$ cat src/rtl/decryption_pkg.sv
// Shared constants, FSM state type and width helpers for the decryption dispatch slice.
package decryption_pkg;

  localparam int CH_CAESAR  = 0;
  localparam int CH_SCYTALE = 1;
  localparam int CH_ZIGZAG  = 2;

  typedef enum logic {
    ST_IDLE  = 1'b0,
    ST_SPLIT = 1'b1
  } dispatch_state_t;

  function automatic int beats_per_word(input int mst_w, input int sys_w);
    return mst_w / sys_w;
  endfunction

  function automatic int cnt_width(input int n);
    return (n > 1) ? $clog2(n) : 1;
  endfunction

endpackage

$ cat src/rtl/decryption_dispatch_fifo.sv
// Synchronous FIFO with registered storage; push while full is honoured only alongside a pop.
module decryption_dispatch_fifo
  import decryption_pkg::*;
#(
  parameter int DEPTH = 4,
  parameter int WIDTH = 8
) (
  input  logic                         clk,
  input  logic                         rst_n,
  input  logic                         push,
  input  logic [WIDTH-1:0]             din,
  input  logic                         pop,
  output logic [WIDTH-1:0]             dout,
  output logic                         full,
  output logic                         empty,
  output logic [cnt_width(DEPTH):0]    count
);

  localparam int PTR_W = cnt_width(DEPTH);

  logic [WIDTH-1:0] r_mem [DEPTH];
  logic [PTR_W-1:0] r_wr_ptr;
  logic [PTR_W-1:0] r_rd_ptr;
  logic [PTR_W:0]   r_count;
  logic             w_do_push;
  logic             w_do_pop;

  assign empty     = (r_count == (PTR_W+1)'(0));
  assign full      = (r_count == (PTR_W+1)'(DEPTH));
  assign w_do_pop  = pop & ~empty;
  assign w_do_push = push & (~full | w_do_pop);
  assign count     = r_count;
  assign dout      = empty ? {WIDTH{1'b0}} : r_mem[r_rd_ptr];

  // Pointer and occupancy bookkeeping; pointers wrap because DEPTH is a power of two.
  always_ff @(posedge clk or negedge rst_n) begin
    if (!rst_n) begin
      r_wr_ptr <= {PTR_W{1'b0}};
      r_rd_ptr <= {PTR_W{1'b0}};
      r_count  <= {(PTR_W+1){1'b0}};
    end else begin
      if (w_do_push) r_wr_ptr <= r_wr_ptr + PTR_W'(1);
      if (w_do_pop)  r_rd_ptr <= r_rd_ptr + PTR_W'(1);
      case ({w_do_push, w_do_pop})
        2'b10:   r_count <= r_count + (PTR_W+1)'(1);
        2'b01:   r_count <= r_count - (PTR_W+1)'(1);
        default: r_count <= r_count;
      endcase
    end
  end

  // Storage array.
  always_ff @(posedge clk or negedge rst_n) begin
    if (!rst_n) begin
      for (int i = 0; i < DEPTH; i++) r_mem[i] <= {WIDTH{1'b0}};
    end else if (w_do_push) begin
      r_mem[r_wr_ptr] <= din;
    end
  end

endmodule

$ cat src/rtl/decryption_dispatch.sv
// Splits a word into beats for the selected decryption engine and merges its results into a FIFO.
// Optional DECRYPTION_DISPATCH_BYPASS_EN: select==NUM_CH routes beats straight into the FIFO.
module decryption_dispatch
  import decryption_pkg::*;
#(
  parameter int MST_DWIDTH = 32,
  parameter int SYS_DWIDTH = 8,
  parameter int NUM_CH     = 3,
  parameter int FIFO_DEPTH = 4
) (
  input  logic                         clk,
  input  logic                         rst_n,
  input  logic [$clog2(NUM_CH+1)-1:0]  select,
  input  logic [MST_DWIDTH-1:0]        data_i,
  input  logic                         valid_i,
  output logic                         busy,
  output logic [NUM_CH*SYS_DWIDTH-1:0] eng_data_o,
  output logic [NUM_CH-1:0]            eng_valid_o,
  input  logic [NUM_CH-1:0]            eng_busy_i,
  input  logic [NUM_CH*SYS_DWIDTH-1:0] eng_data_i,
  input  logic [NUM_CH-1:0]            eng_valid_i,
  output logic [SYS_DWIDTH-1:0]        data_o,
  output logic                         valid_o,
  input  logic                         ready_i,
  output logic                         overflow
);

  localparam int SEL_W = $clog2(NUM_CH+1);
  localparam int BEATS = beats_per_word(MST_DWIDTH, SYS_DWIDTH);
  localparam int CNT_W = cnt_width(BEATS);
  localparam int FCW   = cnt_width(FIFO_DEPTH) + 1;

  dispatch_state_t             r_state;
  logic [MST_DWIDTH-1:0]       r_shift;
  logic [SEL_W-1:0]            r_act_sel;
  logic [CNT_W-1:0]            r_beat_cnt;
  logic [NUM_CH*SYS_DWIDTH-1:0] r_eng_data;
  logic [NUM_CH-1:0]           r_eng_valid;
  logic                        r_overflow;

  logic [NUM_CH-1:0]           w_sel_oh;
  logic                        w_sel_busy;
  logic                        w_merge_push;
  logic [SYS_DWIDTH-1:0]       w_merge_data;
  logic [SYS_DWIDTH-1:0]       w_top_beat;
  logic                        w_is_bypass;
  logic                        w_bad_sel;
  logic                        w_accept;
  logic                        w_beat_ok;
  logic                        w_fifo_push;
  logic [SYS_DWIDTH-1:0]       w_fifo_din;
  logic                        w_fifo_full;
  logic                        w_fifo_empty;
  logic [FCW-1:0]              w_fifo_count;
  logic                        w_drop;

`ifdef DECRYPTION_DISPATCH_BYPASS_EN
  assign w_is_bypass = (r_act_sel == SEL_W'(NUM_CH));
  assign w_bad_sel   = (32'(select) > NUM_CH);
`else
  assign w_is_bypass = 1'b0;
  assign w_bad_sel   = (32'(select) >= NUM_CH);
`endif

  // Decode the active channel and gather its busy, strobe and result byte without indexing out of range.
  always_comb begin
    w_sel_busy   = 1'b0;
    w_merge_push = 1'b0;
    w_merge_data = {SYS_DWIDTH{1'b0}};
    for (int k = 0; k < NUM_CH; k++) begin
      w_sel_oh[k]  = (r_act_sel == SEL_W'(k));
      w_sel_busy   = w_sel_busy   | (eng_busy_i[k]  & w_sel_oh[k]);
      w_merge_push = w_merge_push | (eng_valid_i[k] & w_sel_oh[k]);
      w_merge_data = w_merge_data | (eng_data_i[k*SYS_DWIDTH +: SYS_DWIDTH] & {SYS_DWIDTH{w_sel_oh[k]}});
    end
  end

  assign busy        = (r_state != ST_IDLE) | (|eng_busy_i);
  assign w_accept    = valid_i & ~busy;
  assign w_top_beat  = r_shift[MST_DWIDTH-1 -: SYS_DWIDTH];
  assign w_beat_ok   = (r_state == ST_SPLIT) &
                       (w_is_bypass ? (w_fifo_count != FCW'(FIFO_DEPTH)) : ~w_sel_busy);
  assign w_fifo_push = w_merge_push | (w_beat_ok & w_is_bypass);
  assign w_fifo_din  = w_is_bypass ? w_top_beat : w_merge_data;
  assign w_drop      = w_merge_push & w_fifo_full & ~(ready_i & ~w_fifo_empty);

  // Split FSM: latch on accept, then issue one beat per non-stalled cycle, MSB first.
  always_ff @(posedge clk or negedge rst_n) begin
    if (!rst_n) begin
      r_state     <= ST_IDLE;
      r_shift     <= {MST_DWIDTH{1'b0}};
      r_act_sel   <= {SEL_W{1'b0}};
      r_beat_cnt  <= {CNT_W{1'b0}};
      r_eng_data  <= {(NUM_CH*SYS_DWIDTH){1'b0}};
      r_eng_valid <= {NUM_CH{1'b0}};
    end else begin
      case (r_state)
        ST_IDLE: begin
          r_eng_valid <= {NUM_CH{1'b0}};
          if (w_accept && !w_bad_sel) begin
            r_shift    <= data_i;
            r_act_sel  <= select;
            r_beat_cnt <= {CNT_W{1'b0}};
            r_state    <= ST_SPLIT;
          end
        end
        ST_SPLIT: begin
          if (w_beat_ok) begin
            r_eng_valid <= w_sel_oh;
            for (int k = 0; k < NUM_CH; k++) begin
              if (w_sel_oh[k]) r_eng_data[k*SYS_DWIDTH +: SYS_DWIDTH] <= w_top_beat;
            end
            r_shift    <= r_shift << SYS_DWIDTH;
            r_beat_cnt <= r_beat_cnt + CNT_W'(1);
            if (r_beat_cnt == CNT_W'(BEATS-1)) r_state <= ST_IDLE;
          end else begin
            r_eng_valid <= {NUM_CH{1'b0}};
          end
        end
        default: begin
          r_state     <= ST_IDLE;
          r_eng_valid <= {NUM_CH{1'b0}};
        end
      endcase
    end
  end

  // Sticky overflow: a result byte lost to a full FIFO, or a word rejected for an invalid select.
  always_ff @(posedge clk or negedge rst_n) begin
    if (!rst_n) begin
      r_overflow <= 1'b0;
    end else if (w_drop || (w_accept && w_bad_sel)) begin
      r_overflow <= 1'b1;
    end
  end

  decryption_dispatch_fifo #(
    .DEPTH (FIFO_DEPTH),
    .WIDTH (SYS_DWIDTH)
  ) u_fifo (
    .clk   (clk),
    .rst_n (rst_n),
    .push  (w_fifo_push),
    .din   (w_fifo_din),
    .pop   (ready_i),
    .dout  (data_o),
    .full  (w_fifo_full),
    .empty (w_fifo_empty),
    .count (w_fifo_count)
  );

  assign valid_o     = ~w_fifo_empty;
  assign eng_data_o  = r_eng_data;
  assign eng_valid_o = r_eng_valid;
  assign overflow    = r_overflow;

endmodule

$ cat config.mk
export PLATFORM = asap7
export DESIGN_NAME = decryption_dispatch
export DESIGN_NICKNAME = d
export VERILOG_FILES = /design/src/rtl/decryption_pkg.sv /design/src/rtl/decryption_dispatch_fifo.sv /design/src/rtl/decryption_dispatch.sv
export SDC_FILE = /design/constraint.sdc
export NUM_CORES = 1
export LEC_CHECK = 0
export BUFFER_PORTS_ARGS = -buffer_cell BUFx3_ASAP7_75t_R
export CORE_MARGIN = 1
export CORE_UTILIZATION = 39
export CORNER = BC
export DETAILED_ROUTE_END_ITERATION = 12
export GPL_ROUTABILITY_DRIVEN = 0
export PLACE_DENSITY_LB_ADDON = 0.1
export SLEW_MARGIN = 0
export SYNTH_ARGS = -nofsm -noshare
export SYNTH_HDL_FRONTEND = slang
export SYNTH_SLANG_ARGS = --single-unit
$ cat constraint.sdc
# times in ps, capacitances in fF
create_clock -name clk -period 200 [get_ports clk]
set_input_delay 40 -clock clk [delete_from_list [all_inputs] [get_ports clk]]
set_output_delay 40 -clock clk [all_outputs]
set_load 2 [all_outputs]
### Word-level counts from Yosys, hierarchy flattened

Cells that the tools add are included.

| word-level totals | value |
|---|---|
| flip-flop bits (word level) | 104 |
| input port bits | 68 |
| logic and storage cells | 98 |

| operators by class | value |
|---|---|
| add/sub/neg operators | 5 |
| magnitude comparators | 4 |
| equal/unequal tests | 8 |
| multiplexer cells | 20 |
| bitwise operators | 31 |
| reduce and logical (&&, ||, !) cells | 14 |

Operators with widths:

| kind | number |
|---|---|
| $mux 32 | 2 |
| $pmux 32 s2 | 1 |
| $bwmux 32 | 1 |
| $mux 8 | 4 |
| $and 8x8->8 | 3 |
| $bmux 8 s2 | 1 |
| $demux 8 s2 | 1 |
| $or 8x8->8 | 2 |
| $and 1x1->1 | 12 |
| $pmux 3 s2 | 2 |
| $reduce_and 3->1 | 3 |
| $add 2x1->2 const B | 3 |
| $eq 2x2->1 const B | 3 |
| $ge 3x3->1 const B | 2 |
| $not 1->1 | 6 |
| $not 2->3 | 2 |
| $or 1x1->1 | 6 |
| $eq 2x1->1 const B | 2 |
| $mux 2 | 2 |
| $pmux 2 s2 | 1 |
| $reduce_and 2->1 | 2 |
| $add 3x1->3 const B | 1 |
| $eq 3x3->1 const B | 1 |
| $logic_and 1x1->1 | 3 |
| other kinds (14) | 16 |

### Logic depth before layout (Yosys ltp)

Gate-level depths: netlist of run 1.

| logic depth | value |
|---|---|
| depth after elaboration | 8 |
| gate-level depth with buffers | 8 |

### Cells and area by module

A second synthesis of run 1 with hierarchy kept.

| second synthesis, totals | value |
|---|---|
| cell total of the unflattened synthesis | 584 |
| area total of the unflattened synthesis | 81.867 µm² |

Modules (own cells, without submodules):

| module | instances | cells each | area an instance (µm²) |
|---|---|---|---|
| decryption_dispatch | 1 | 352 | 49.659 |
| decryption_dispatch_fifo | 1 | 232 | 32.207 |

### Worst setup path before layout of run 1

Ideal clock, no wire load.

| timing path | value |
|---|---|
| path type | register -> register |
| start | reg r_act_sel[0] |
| end | reg r_shift[29] |
| setup time | 15.4 ps |
| arrival time | 184.7 ps |
| setup slack | -0.1 ps |
| stages on the path, launching flop included | 8 |
| clock period less this slack | 200.1 ps |
| cells stage by stage | DFFASRHQNx1 > AND2x2 > AO21x1 > AO221x1 > BUFx3 > BUFx3 > AO221x1 > OAI21x1 |

| on the way | value |
|---|---|
| longest elaborated chain between the ends | 8 |
| elaborated cells on any way between the ends | 12 |
| classes of those cells | 3 x eq/ne; 7 x bitwise; 2 x reduce/logical |

RTL lines:

| element | RTL line | RTL |
|---|---|---|
| start: declaration | decryption_dispatch.sv:35 | `logic [SEL_W-1:0] r_act_sel;` |
| start signal: assignment | decryption_dispatch.sv:92 | `r_act_sel <= {SEL_W{1'b0}};` |
| start signal: assignment | decryption_dispatch.sv:102 | `r_act_sel <= select;` |
| $eq 2x1->1 / $logic_not 2->1 (equally long branches) | decryption_dispatch.sv:71 | `w_sel_oh[k] = (r_act_sel == SEL_W'(k));` |
| $and 1x1->1 | decryption_dispatch.sv:72 | `w_sel_busy = w_sel_busy \| (eng_busy_i[k] & w_sel_oh[k]);` |
| $or 1x1->1 | decryption_dispatch.sv:72 |  |
| $or 1x1->1 (*) | decryption_dispatch.sv:72 |  |
| $not 1->1 (*) | decryption_dispatch.sv:82 | `(w_is_bypass ? (w_fifo_count != FCW'(FIFO_DEPTH)) : ~w_sel_busy);` |
| $and 1x1->1 (*) | decryption_dispatch.sv:81 | `assign w_beat_ok = (r_state == ST_SPLIT) &` |
| $ne 2x1->1 (no line) (*) | - |  |
| $reduce_and 2->1 (no line) (*) | - |  |
| end signal: assignment | decryption_dispatch.sv:91 | `r_shift <= {MST_DWIDTH{1'b0}};` |
| end signal: assignment | decryption_dispatch.sv:101 | `r_shift <= data_i;` |
| end signal: assignment | decryption_dispatch.sv:113 | `r_shift <= r_shift << SYS_DWIDTH;` |
| end: declaration | decryption_dispatch.sv:34 | `logic [MST_DWIDTH-1:0] r_shift;` |

Every way passes the cells marked *; elsewhere a longest branch is shown, timed or not.
A chain may end at the register's enable or synchronous reset.

### Worst setup path after layout of run 1

| timing path | value |
|---|---|
| start | reg u_fifo.r_rd_ptr[1] |
| end | out data_o[2] |

| on the way | value |
|---|---|
| longest elaborated chain between the ends | 5 |

RTL lines:

| element | RTL line | RTL |
|---|---|---|
| start: declaration | decryption_dispatch_fifo.sv:23 | `logic [PTR_W-1:0] r_rd_ptr;` |
| start signal: assignment | decryption_dispatch_fifo.sv:39 | `r_rd_ptr <= {PTR_W{1'b0}};` |
| start signal: assignment | decryption_dispatch_fifo.sv:43 | `if (w_do_pop) r_rd_ptr <= r_rd_ptr + PTR_W'(1);` |
| $not 2->3 (implied by the code) | decryption_dispatch_fifo.sv:33 | `assign dout = empty ? {WIDTH{1'b0}} : r_mem[r_rd_ptr];` |
| $bmux 8 s2 | decryption_dispatch_fifo.sv:33 |  |
| $mux 8 (implied by the code) (2 in series) | decryption_dispatch_fifo.sv:33 |  |
| $mux 8 | decryption_dispatch_fifo.sv:33 |  |
| end: declaration | decryption_dispatch.sv:22 | `output logic [SYS_DWIDTH-1:0] data_o,` |

No other way between the ends. The select of a mux whose other input is x is not followed.

==> flow_summary_export.csv, run 1 <==
group,metric,value,unit
clock_network,clockRootBuffer,"BUFx4",
critical_path,worstPathArrival,198,ps
clock_network,cts.sinks,104,
layout,seqCellArea,39.4,um^2
sta,fin_ws,-37.7,ps
layout,antennaDiodeCount,0,
drt,route.m3.wl,845,um
drt,drtAntennaViolNets,0,
critical_path,critical_path_class,"reg -> out",
clock_network,cts_made_buffers,9,
sta,worst_pin_slew,68.6,ps
critical_path,start_kind,"flop",
critical_path,ff2ff_setup_slack,-7,ps
drt,routed_wl,1860,um
clock_network,htree_num_levels,3,
critical_path,critPathRequiredTime,160,ps
floorplan,rows,53,
logic_synthesis,synth_cells,589,
logic_synthesis,synthArstFlopShare,1.00,
min_path,hold_class,"in -> reg",
sta,finalSetupViolations,24,
sta,hold_viol,0,
sta,finalClockSkew,4.27,ps
drt,drtPass1Iterations,5,
logic_synthesis,ys_ff_latch,104,
power,pwr_density_cell,46000,nW/um^2
run,max-cap-violations,0,
clock_network,tritoncts,"built",
drt,vias_per_cell,6.60,
logic_synthesis,syn_area_per_cell,0.140,um^2
layout,drive_gt1_frac,0.389,
drt,wl_per_cell,2.00,um
sta,fin_setup_tns,-348,ps
drt,post-route-drc-count,0,
power,peakVddDrop,11200,uV
floorplan,die_y,16.5,um
clock_network,clk_latency,52,ps
logic_synthesis,synth.most_common_cell,"INVx1",
global_route,grt_max_degree,46,
outcome,outcome,"complete, but fails checks",
layout,fillers,1110,
sta,relSlewSlack,0.786,
layout,nets,890,
sta,period_needed,238,ps
place,port_buffers,105,
critical_path,worstSetupEndpointType,"output port",
layout,finish.utilization,0.511,
floorplan,die_area,274,um^2
drt,num_vias,6158,
global_route,grt_pass1_vias,5811,
floorplan,core,207,um^2
drt,wl_m4,154,um
drt,drt-initial-drc-count,191,
outcome,violations,"setup timing",
critical_path,path_max_fanout,16,
logic_synthesis,synth_top_flop_cell,"DFFASRHQNx1",
floorplan,num_io_pins,106,
power,p_leak,53.1,nW
sta,rsz0062_at_grt,"yes",
logic_synthesis,yosysUniqueCellTypes,34,
floorplan,start_util,0.398,
drt,wl_m2,807,um
logic_synthesis,syn_area,82.5,um^2
logic_synthesis,synth_top_area_frac,0.478,
logic_synthesis,ys_warn_count,1,
global_route,grtUsageTotal,0.0825,
sta,period_share,1.19,
logic_synthesis,synth_common_cells,"INVx1 (105), DFFASRHQNx1 (104), OA21x2 (89), NAND2x1 (47), OR4x1 (33)",
global_route,grt_pass1_wl,2960,um
logic_synthesis,yosys.area.top_type,"DFFASRHQNx1",
sta,fmax,4.21,GHz
logic_synthesis,synth_area_leaders,"DFFASRHQNx1 (48%), OA21x2 (11%), INVx1 (5.6%)",
clock_network,clk_path_buf_depth,2,
layout,multi_input_area,35.8,um^2
sta,drv_slew,0,
logic_synthesis,synth-seq-area-share,0.478,
place,dp_hpwl,1350,um
layout,area_growth,28.3,%
global_route,grt-ovfl-total,0,
clock_network,clk_pin_slew_worst_paths,26,ps
drt,top_layer,"M5",
floorplan,die_w,16.5,um
[critical path: stages, from the launching register on]
cell         delay [ps]
DFFASRHQNx1          45
BUFx6f               18
BUFx6f               19
OA211x2              26
OA21x2               19
BUFx3                14
[sequential cells by signal, indices dropped and copies added, names as in the netlist]
name / cells
eng_valid_o: 3
u_fifo.count: 3
u_fifo.r_mem: 32
u_fifo.r_wr_ptr: 2
r_shift: 32
overflow: 1
r_beat_cnt: 2
eng_data_o: 24
r_state: 1
u_fifo.r_rd_ptr: 2
r_act_sel: 2
[power breakdown]
| group | switching [mW] | internal [mW] |
|---|---|---|
| clock network | 0.324 | 0.150 |
| logic | 1.32 | 1.51 |
| registers | 0.239 | 1.33 |
| total | 1.89 | 2.99 |
[timing repair]
action | CTS | global route
hold endpoints to repair | 19 | 2
pin swaps | 8 | 28
resized for setup | 30 | 5
cloned | 7 | 1
hold buffers | 1 | 1
endpoints found under the setup margin | 74 | 53
setup buffers | 9 | 1
[routing by layer]
metal | track usage | up-vias
M7 | 0 | -
M5 | 0.0240 | 0
M3 | 0.153 | 353
M6 | 0 | 0
M1 | - | 2336
M4 | 0.0211 | 63
M2 | 0.208 | 3406
[final timing paths]
path                                           end  depth (start not counted)          startpoint
worst max-delay path                     data_o[2]                          5  u_fifo.r_rd_ptr[1]
worst min-delay path                    r_shift[1]                          3           data_i[1]
worst max register to register    u_fifo.r_mem[10]                          8        r_act_sel[0]
worst min register to register          r_shift[8]                          1          r_shift[8]
max in group asynchronous            eng_data_o[8]                          4               rst_n
min in group asynchronous       u_fifo.r_wr_ptr[1]                          3               rst_n
[cell families (layout without fill, tap and decap cells)]
| group | Yosys count | in the layout | share of synthesized area |
|---|---|---|---|
| AO/OA/AOI/OAI | 176 | 176 | 0.237 |
| XOR/XNOR | 4 | 4 | 0.00777 |
| buffers and inverters | 149 | 283 | 0.100 |
| flip-flops | 104 | 104 | 0.478 |
| other | 1 | 104 | 0.000530 |
| AND/OR/NAND/NOR | 155 | 156 | 0.177 |
[placed cells by master (no fill, tap or decap), types with 2 or more instances in the layout]
| master | synthesis | layout |
|---|---|---|
| BUFx3 | 11 | 135 |
| INVx1 | 105 | 104 |
| DFFASRHQNx1 | 104 | 104 |
| TIEHIx1 | 1 | 104 |
| OA21x2 | 89 | 89 |
| NAND2x1 | 47 | 45 |
| OR4x1 | 33 | 33 |
| NOR2x1 | 24 | 24 |
| AO221x1 | 24 | 23 |
| AO21x1 | 22 | 22 |
| BUFx6f | 4 | 19 |
| OA211x2 | 17 | 17 |
| AND2x2 | 18 | 15 |
| AND3x1 | 11 | 11 |
| BUFx4 | 0 | 10 |
| AO22x1 | 9 | 8 |
| OAI21x1 | 6 | 6 |
| AND4x1 | 5 | 5 |
| OR3x1 | 5 | 5 |
| AOI21x1 | 5 | 5 |
| OR2x2 | 5 | 5 |
| NAND2x2 | 1 | 4 |
| NOR3x2 | 0 | 4 |
| AND2x4 | 0 | 3 |
| XNOR2x2 | 3 | 3 |
| INVx2 | 1 | 2 |
| CKINVDCx8 | 0 | 2 |
| CKINVDCx6p67 | 0 | 2 |
| INVx5 | 0 | 2 |
| BUFx12f | 0 | 2 |
| BUFx2 | 26 | 2 |
[area by class of cell]
cell class	instances	share of cell area
tie cells	104	0.0430
well taps	106	0.0292
flip-flops and latches	104	0.372
clock inverters	7	0.0176
inverters	107	0.0447
repair buffers	160	0.147
multi-input cells	336	0.338
clock buffers	9	0.00867
[per-stage QoR]
stage	hold slack [ps]	setup WS, ps	instance area (um^2)	power (mW)	cells
2_1_floorplan	23.1	1.10	87.0	3.60	692
3_3_place_gp	37.4	-13.1	99.7	4.15	898
3_5_place_dp	37.7	-16.8	99.7	4.18	898
4_1_cts	0.990	-36.7	106	4.87	931
5_1_grt	1.95	-43.4	106	5.04	933
6_report	4.90	-37.7	106	4.87	933
Note: power is estimated with default switching activity, not from simulation.
==> inputs of run 2 (changes only) <==
--- a/config.mk
+++ b/config.mk
@@ -7,10 +7,11 @@
 export LEC_CHECK = 0
 export BUFFER_PORTS_ARGS = -buffer_cell BUFx3_ASAP7_75t_R
 export CORE_MARGIN = 1
-export CORE_UTILIZATION = 39
+export CORE_UTILIZATION = 52
 export CORNER = BC
 export DETAILED_ROUTE_END_ITERATION = 12
 export GPL_ROUTABILITY_DRIVEN = 0
+export MAX_ROUTING_LAYER = M5
 export PLACE_DENSITY_LB_ADDON = 0.1
 export SLEW_MARGIN = 0
 export SYNTH_ARGS = -nofsm -noshare
==> flow_summary_export.csv, run 2 (synthesis results as in run 1) <==
group,metric,value,unit
sta,period_needed,232,ps
global_route,busiest_layer,"M2",
sta,whs,6.59,ps
sta,hold_viol,0,
drt,wl_per_cell,1.83,um
clock_network,tritoncts,"built",
critical_path,crit_start,"u_fifo.r_rd_ptr[1]",
critical_path,critPathRequiredTime,160,ps
drt,drtPass1Iterations,4,
min_path,hold_class,"in -> async",
global_route,use_m3,0.175,
outcome,outcome,"complete, but fails checks",
sta,drv_slew,0,
layout,area_growth,25.1,%
layout,nets,881,
global_route,grt_max_degree,45,
sta,worst_pin_slew,71.8,ps
run,max-cap-violations,0,
sta,finalSetupViolations,9,
clock_network,clk_pin_slew_worst_paths,21,ps
place,place_ws,-9.05,ps
floorplan,die_y,14.6,um
layout,finish.utilization,0.664,
critical_path,ff2ff_setup_slack,-2,ps
power,p_leak,51.9,nW
critical_path,worstReg2RegEnd,"u_fifo.count[0]",
critical_path,worstSetupEndpointType,"output port",
place,dp_hpwl,1230,um
layout,mostFrequentLayoutCells,"BUFx3 (133), INVx1 (104), DFFASRHQNx1 (104), TIEHIx1 (104), OA21x2 (89)",
drt,vias_per_cell,6.70,
critical_path,cp_cell_sequence,"BUFx10 -> NAND2x1 -> OA211x2 -> OA21x2 -> BUFx3",
clock_network,cts_made_buffers,9,
global_route,grt_pass1_vias,5408,
drt,drt-initial-drc-count,153,
critical_path,crit_end,"data_o[0]",
power,peakVddDrop,11900,uV
layout,antennaDiodeCount,0,
layout,fillers,832,
layout,drive_gt1_frac,0.389,
global_route,grtUsagem2,0.240,
place,place_area,98.5,um^2
sta,fin_ws,-31.9,ps
critical_path,rr_worst_depth,6,
drt,drtAntennaViolNets,0,
floorplan,die_area,213,um^2
floorplan,num_io_pins,106,
clock_network,clk_path_buf_depth,2,
global_route,grt_util_m4,0.0249,
clock_network,cts.sinks,104,
sta,fmax,4.31,GHz
drt,num_vias,6101,
critical_path,rr_startpoint,"r_act_sel[0]",
sta,period_share,1.16,
layout,design_area,103,um^2
floorplan,start_util,0.530,
floorplan,die_w,14.6,um
floorplan,core,156,um^2
critical_path,start_kind,"flop",
clock_network,clk_latency,50,ps
place,port_buffers,105,
critical_path,cp_slowest_stage_delay,45,ps
global_route,grt_pass1_wl,2610,um
global_route,grt-ovfl-total,0,
drt,routed_wl,1670,um
sta,rsz0062_at_grt,"yes",
critical_path,path_max_fanout,33,
clock_network,htree_num_levels,3,
sta,relSlewSlack,0.776,
floorplan,rows,46,
critical_path,critical_path_class,"reg -> out",
power,pwr_density_cell,46000,nW/um^2
critical_path,crit_slowest_cell,"DFFASRHQNx1",
clock_network,clockRootBuffer,"BUFx4",
sta,finalClockSkew,3.52,ps
critical_path,worstPathArrival,192,ps
layout,layout_commonest_cell,"BUFx3",
outcome,violations,"setup timing",
drt,post-route-drc-count,0,
global_route,grtUsageTotal,0.124,
power,power,4.75,mW
==> run 2: cell count changes in the layout (fill, tap and decap cells not counted), sizes merged <==
cell and change:
CKINVDC -5, INV +1, BUF -5
==> run 2: timing repair <==
item | 4_1_cts | 5_1_grt
endpoints found under the setup margin | 49 | 54
gates resized for setup | 9 | 24
setup buffers | 4 | 7
cloned | 1 | 5
hold buffers | 1 | 0
endpoints found under the hold margin | 28 | 0
pin swaps | 3 | 24
==> run 2: layout make-up <==
| class | instances | area [um^2] | share of cell area |
|---|---|---|---|
| clock buffers | 13 | 1.53 | 0.0148 |
| clock inverters | 3 | 0.277 | 0.00268 |
| inverters | 107 | 4.74 | 0.0459 |
| multi-input cells | 336 | 35.8 | 0.347 |
| flip-flops and latches | 104 | 39.4 | 0.382 |
| well taps | 92 | 2.68 | 0.0260 |
| tie cells | 104 | 4.55 | 0.0441 |
| repair buffers | 151 | 14.3 | 0.138 |
==> run 2: metal layers <==
metal / vias up / wire (um)
M1: 2319 / -
M2: 3297 / 655
M3: 428 / 777
M4: 57 / 184
M5: 0 / 50
M6: 0 / 0
M7: - / 0
==> run 2: metrics by stage <==
step,setup TNS [ps],std cells
after floorplan,0,692
after global placement,-120,877
after detailed placement,-180,877
after CTS,-239,898
after global routing,-302,910
final,-239,910
==> run 2: power by group <==
group | internal, mW | total, mW | switching, mW
Clock | 0.198 | 0.456 | 0.258
Combinational | 1.44 | 2.73 | 1.28
Sequential | 1.33 | 1.57 | 0.241
Total | 2.97 | 4.75 | 1.78
==> run 2: how the worst min path moves through the flow <==
| stage | cells after the start | slack (ps) | to |
|---|---|---|---|
| finish | 2 | 7 | eng_data_o[13] |
| global placement | 1 | 38 | r_shift[8] |
| global route | 3 | 5 | r_shift[1] |
| detailed placement | 1 | 38 | r_shift[8] |
| floorplan | 0 | 23 | eng_data_o[0] |
| CTS | 3 | 6 | u_fifo.r_rd_ptr[0] |
==> run 2: worst max-delay path, delay by kind of cell, from the launching register on <==
kind,cells,cell delay (ps)
compound gates,2,45
flops,1,45
buf+inv,2,39
simple gates,1,8
